`src/rtl/glyph_lane_renderer.sv`:
```
// glyph_lane_renderer
// Renders NUM_LANES glyph bitmaps into a private back buffer, one glyph row
// per clock. The finished back buffer is then copied onto the framebuffer
// output in a single cycle, so scan-out never sees a partially drawn frame.
module glyph_lane_renderer #(
    parameter int NUM_LANES  = 3,
    parameter int FB_WIDTH   = 40,
    parameter int FB_HEIGHT  = 30,
    parameter int GLYPH_W    = 6,
    parameter int GLYPH_H    = 5,
    parameter int LANE_X0    = 6,
    parameter int LANE_PITCH = 10,
    parameter int Y_OFFSET   = 2,
    parameter int YPOS_W     = 5
) (
    input  logic                                   clock,
    input  logic                                   reset_n,
    input  logic                                   start,
    input  logic [NUM_LANES-1:0]                   lane_en,
    input  logic [NUM_LANES*GLYPH_W*GLYPH_H-1:0]   glyphs,
    input  logic [NUM_LANES*YPOS_W-1:0]            ypos,
    output logic                                   busy,
    output logic                                   done,
    output logic [FB_WIDTH*FB_HEIGHT-1:0]          framebuffer
);

    localparam int GLYPH_BITS = GLYPH_W * GLYPH_H;
    localparam int FB_BITS    = FB_WIDTH * FB_HEIGHT;
    localparam int LANE_W     = (NUM_LANES > 1) ? $clog2(NUM_LANES) : 1;
    localparam int ROW_W      = (GLYPH_H > 1) ? $clog2(GLYPH_H) : 1;
    // Target-row width: wide enough for the largest Y_OFFSET+ypos+row sum
    // and for FB_HEIGHT itself, so the clipping compare never wraps.
    localparam int RW_A       = YPOS_W + $clog2(Y_OFFSET + GLYPH_H + 1) + 1;
    localparam int RW_B       = $clog2(FB_HEIGHT + 1) + 1;
    localparam int RW         = (RW_A > RW_B) ? RW_A : RW_B;

    // Lanes must fit horizontally inside the framebuffer.
    if (LANE_X0 + (NUM_LANES - 1) * LANE_PITCH + GLYPH_W > FB_WIDTH) begin : g_width_check
        $error("glyph_lane_renderer: lanes exceed FB_WIDTH");
    end

    typedef enum logic [1:0] {
        S_IDLE  = 2'd0,
        S_CLEAR = 2'd1,
        S_DRAW  = 2'd2,
        S_SWAP  = 2'd3
    } state_t;

    state_t                 state_reg;
    logic [NUM_LANES-1:0]   lane_en_reg;
    logic [NUM_LANES*GLYPH_BITS-1:0] glyphs_reg;
    logic [NUM_LANES*YPOS_W-1:0]     ypos_reg;
    logic [LANE_W-1:0]      lane_reg;
    logic [ROW_W-1:0]       row_reg;
    logic [FB_BITS-1:0]     back_reg;

    // Per-lane views of the latched inputs and the current row word placed
    // at each lane's column offset.
    logic [GLYPH_BITS-1:0]  lane_glyph  [NUM_LANES];
    logic [YPOS_W-1:0]      lane_ypos   [NUM_LANES];
    logic [FB_WIDTH-1:0]    lane_placed [NUM_LANES];

    logic [GLYPH_BITS-1:0]  sel_glyph;
    logic [GLYPH_W-1:0]     row_word;
    logic [RW-1:0]          target_row;
    logic                   draw_hit;
    logic [FB_WIDTH-1:0]    placed_word;
    logic [FB_BITS-1:0]     back_draw;

    genvar gi;

    for (gi = 0; gi < NUM_LANES; gi++) begin : g_lane
        assign lane_glyph[gi]  = glyphs_reg[gi*GLYPH_BITS +: GLYPH_BITS];
        assign lane_ypos[gi]   = ypos_reg[gi*YPOS_W +: YPOS_W];
        assign lane_placed[gi] = FB_WIDTH'(row_word) << (LANE_X0 + gi * LANE_PITCH);
    end

    // Select the glyph row being drawn this cycle and decide whether it lands
    // inside the framebuffer (disabled lanes and rows below the bottom skip).
    always_comb begin
        sel_glyph   = lane_glyph[lane_reg];
        // Row 0 is the most significant word of the glyph.
        row_word    = GLYPH_W'(sel_glyph >> (GLYPH_W * (GLYPH_H - 1 - int'(row_reg))));
        target_row  = RW'(Y_OFFSET) + RW'(lane_ypos[lane_reg]) + RW'(row_reg);
        draw_hit    = lane_en_reg[lane_reg] && (target_row < RW'(FB_HEIGHT));
        placed_word = lane_placed[lane_reg];
    end

    // Each framebuffer row ORs in the placed word only when it is the target.
    for (gi = 0; gi < FB_HEIGHT; gi++) begin : g_row
        assign back_draw[gi*FB_WIDTH +: FB_WIDTH] =
            back_reg[gi*FB_WIDTH +: FB_WIDTH] |
            ((draw_hit && (target_row == RW'(gi))) ? placed_word : {FB_WIDTH{1'b0}});
    end

    // Render sequencer: IDLE -> CLEAR -> DRAW (lane-major) -> SWAP -> IDLE.
    always_ff @(posedge clock or negedge reset_n) begin
        if (!reset_n) begin
            state_reg   <= S_IDLE;
            lane_en_reg <= '0;
            glyphs_reg  <= '0;
            ypos_reg    <= '0;
            lane_reg    <= '0;
            row_reg     <= '0;
            back_reg    <= '0;
            framebuffer <= '0;
            busy        <= 1'b0;
            done        <= 1'b0;
        end else begin
            done <= 1'b0;
            case (state_reg)
                S_IDLE: begin
                    if (start) begin
                        lane_en_reg <= lane_en;
                        glyphs_reg  <= glyphs;
                        ypos_reg    <= ypos;
                        busy        <= 1'b1;
                        state_reg   <= S_CLEAR;
                    end
                end
                S_CLEAR: begin
                    back_reg  <= '0;
                    lane_reg  <= '0;
                    row_reg   <= '0;
                    state_reg <= S_DRAW;
                end
                S_DRAW: begin
                    // Skipped rows still consume the cycle to keep latency fixed.
                    back_reg <= back_draw;
                    if (row_reg == ROW_W'(GLYPH_H - 1)) begin
                        row_reg <= '0;
                        if (lane_reg == LANE_W'(NUM_LANES - 1)) begin
                            state_reg <= S_SWAP;
                        end else begin
                            lane_reg <= lane_reg + 1'b1;
                        end
                    end else begin
                        row_reg <= row_reg + 1'b1;
                    end
                end
                S_SWAP: begin
                    framebuffer <= back_reg;
                    done        <= 1'b1;
                    busy        <= 1'b0;
                    state_reg   <= S_IDLE;
                end
                default: begin
                    state_reg <= S_IDLE;
                end
            endcase
        end
    end

endmodule

```
`config.mk`:
```
export PLATFORM = ihp-sg13g2
export DESIGN_NAME = glyph_lane_renderer
export DESIGN_NICKNAME = d
export VERILOG_FILES = /design/src/rtl/glyph_lane_renderer.sv
export SDC_FILE = /design/constraint.sdc
export NUM_CORES = 2
export LEC_CHECK = 0
export BUFFER_PORTS_ARGS = -buffer_cell sg13g2_buf_2
export CAP_MARGIN = 15
export CELL_PAD_IN_SITES_DETAIL_PLACEMENT = 2
export CELL_PAD_IN_SITES_GLOBAL_PLACEMENT = 2
export CORE_ASPECT_RATIO = 0.7
export CORE_UTILIZATION = 46
export DETAILED_ROUTE_END_ITERATION = 12
export GPL_ROUTABILITY_DRIVEN = 0
export PLACE_DENSITY_LB_ADDON = 0.15
export SYNTH_ARGS = -nofsm -noshare
export SYNTH_HDL_FRONTEND = slang
export SYNTH_SLANG_ARGS = --single-unit
```
`constraint.sdc`:
```
create_clock -name clock -period 3.35 [get_ports clock]
set_input_delay 0.67 -clock clock [delete_from_list [all_inputs] [get_ports clock]]
set_output_delay 0.67 -clock clock [all_outputs]
set_load 0.01 [all_outputs]
```
==> results.cfg <==
[run_status]
status = finished, final reports clean

[grt]
grt-ovfl-total = 0
grt_pass1_vias = 65860
gr-usage-all-layers = 0.1272
antenna_found_initial = 6
grt_util_metal3 = 0.2123
use_metal2 = 0.3015
grt_pass1_wl_um = 604700
grt_max_degree = 9
busiest_layer = Metal2
metal4_usage = 0.001547

[synthesis]
postSynthCellCount = 6478
synth_warnings = 1
synth_most_common_cell = dfrbpq_1
yosysTopAreaCell = dfrbpq_1
yosys-top-cells-count = 2,517 x dfrbpq_1, 1,353 x mux2_1, 860 x and2_1
avgSynthCellArea_sq_um = 26.56
synth_top_area_share = 0.7166
synth_area_sq_um = 172100
ys_ff_latch = 2517
synth-seq-area-share = 0.7166
synth_nets = 6589
synthTopCellsByArea = dfrbpq_1 72%, mux2_1 14%, and2_1 4.5%
yosysUniqueCellTypes = 38
synth_top_flop_cell = dfrbpq_1

[detailed_routing]
ant_nets = 0
viasPerCell = 6.655
num_vias = 58480
totalWireLength_um = 429900
wl_per_cell_um = 48.93
drt_iter0_markers = 2825
first_pass_iters = 4
route.detailed.drc = 0

[clock_tree]
cts_tree = done
htreeDepth = 6
cts_num_sinks = 2517
cts_resized = 0
cts_buffers = 388
clk_pin_slew_ns = 0.03
clock_latency_ns = 0.44
clk_path_buf_depth = 4
post_cts.repair.setup_buffers = 0
ctsHoldBuffers = 0
clockRootBuffer = buf_16

[critical_path]
crit_fanout = 8
end_kind = flop
crit_type = reg2reg
cp-start-kind = flop
cp.required_ns = 3.66
crit_arrival_ns = 3.26

[cells_and_area]
drive_gt1_frac = 0.2065
final_nets = 8890
fin_cells = 8787
nFillCells = 19580
area_growth_pct = 19.30

[power]
irDropWorstVdd_mv = 23.33
power.density_nw_per_um2 = 409.5
p_leak_uw = 11.99

[die]
die-width_um = 766.0
start_util = 0.4615
rows = 135
nWellTaps = 0
die_h_um = 546.7
pin_count = 1313
dieArea_sq_um = 418800
core-area_sq_um = 372800

[placement]
dpl.hpwl_um = 340200
place_inst = 8389
io_buffers = 1312

[job]
max_cap_viol_count = 0

[timing]
rsz0062_at_grt = no
tightest_slew_ns = 0.8418
max_freq_mhz = 338.4
drv_slew = 0
max-slew-margin-rel = 0.6643
fin_worst_skew_ns = 0.01554
period_needed_ns = 2.955
fin_crit_sh = 0.8820
tns_ns = 0
drv_fanout = 0
finalSetupViolCount = 0
hold_violations = 0

[hold_path]
hp-class = reg2reg
-- cells by family after synthesis --
| group | Yosys count | share of synthesized area |
|---|---|---|
| DFF | 2517 | 0.7166 |
| buffers and inverters | 493 | 0.02847 |
| muxes | 1355 | 0.1431 |
| xor gates and xnor gates | 8 | 0.0006749 |
| AOI/OAI and AO/OA | 600 | 0.03567 |
| and+or+nand+nor | 1505 | 0.07546 |
-- power breakdown --
part	switching, uW	internal [uW]
sequential	1340	44500
combinational	7310	4870
clock	8960	17100
-- cells in the final DEF (no fill, tap or decap), drive strengths merged, types with 14 or more instances in the layout --
master,synthesis,routed
a21o,151,151
or2,38,38
and2,860,860
mux2,1353,1353
nor3,16,16
a221oi,18,18
nand2,418,418
nor2b,26,26
o21ai,393,393
nand3,23,23
a21oi,14,14
dfrbpq,2517,2517
and3,16,16
nand2b,20,20
nor2,65,65
buf,481,2786
a22oi,24,24
-- stage by stage --
stage / util / hold slack (ns) / power [uW] / cell area, sq um / worst slack [ns]
2_1_floorplan: - / 0.2541 / 53650 / 172100 / 1.622
5_1_grt: 0.5506 / 0.2481 / 86490 / 205300 / 0.08673
4_1_cts: 0.5506 / 0.2590 / 84290 / 205300 / 0.3286
3_3_place_gp: 0.5027 / 0.2630 / 58110 / 187400 / 0.4086
3_5_place_dp: 0.5027 / 0.2643 / 58410 / 187400 / 0.3397
6_report: 0.5506 / 0.2682 / 84070 / 205300 / 0.3951
-- path summary, 6_finish.rpt --
kind / startpoint / endpoint / slack [ns] / depth (start not counted)
max: lane_reg[1] / back_reg[739] / 0.40 / 12
min: back_reg[955] / back_reg[955] / 0.27 / 1
max reg2reg: lane_reg[1] / back_reg[739] / 0.40 / 12
min reg2reg: back_reg[955] / back_reg[955] / 0.27 / 1
max in group asynchronous: reset_n / back_reg[632] / 1.51 / 6
min in group asynchronous: reset_n / back_reg[1038] / 0.78 / 2
-- worst max-delay path, cell delays in order, from the launching register on --
cell	delay [ns]
dfrbpq_1	0.27
inv_2	0.13
buf_1	0.16
a22oi_1	0.16
xnor2_1	0.35
buf_2	0.21
nand4_1	0.16
and3_1	0.13
a22oi_1	0.51
buf_2	0.23
buf_1	0.18
buf_1	0.19
a21o_1	0.15
-- layer usage --
layer   share of wire  routed length [um]
Metal4          0.010                4381
Metal3           0.46              198600
Metal2           0.53              226200
Metal5         0.0017                 716
-- cell type report --
type	count	area, sq um	area share
inverter	12	68.95	0.0003359
antenna	4	21.77	0.0001061
sequential	2517	123300	0.6007
multi-input combinational	3468	43860	0.2137
clock buffer	394	17850	0.08696
timing repair buffer	2392	20170	0.09825
Note: power is estimated with default switching activity, not from simulation.
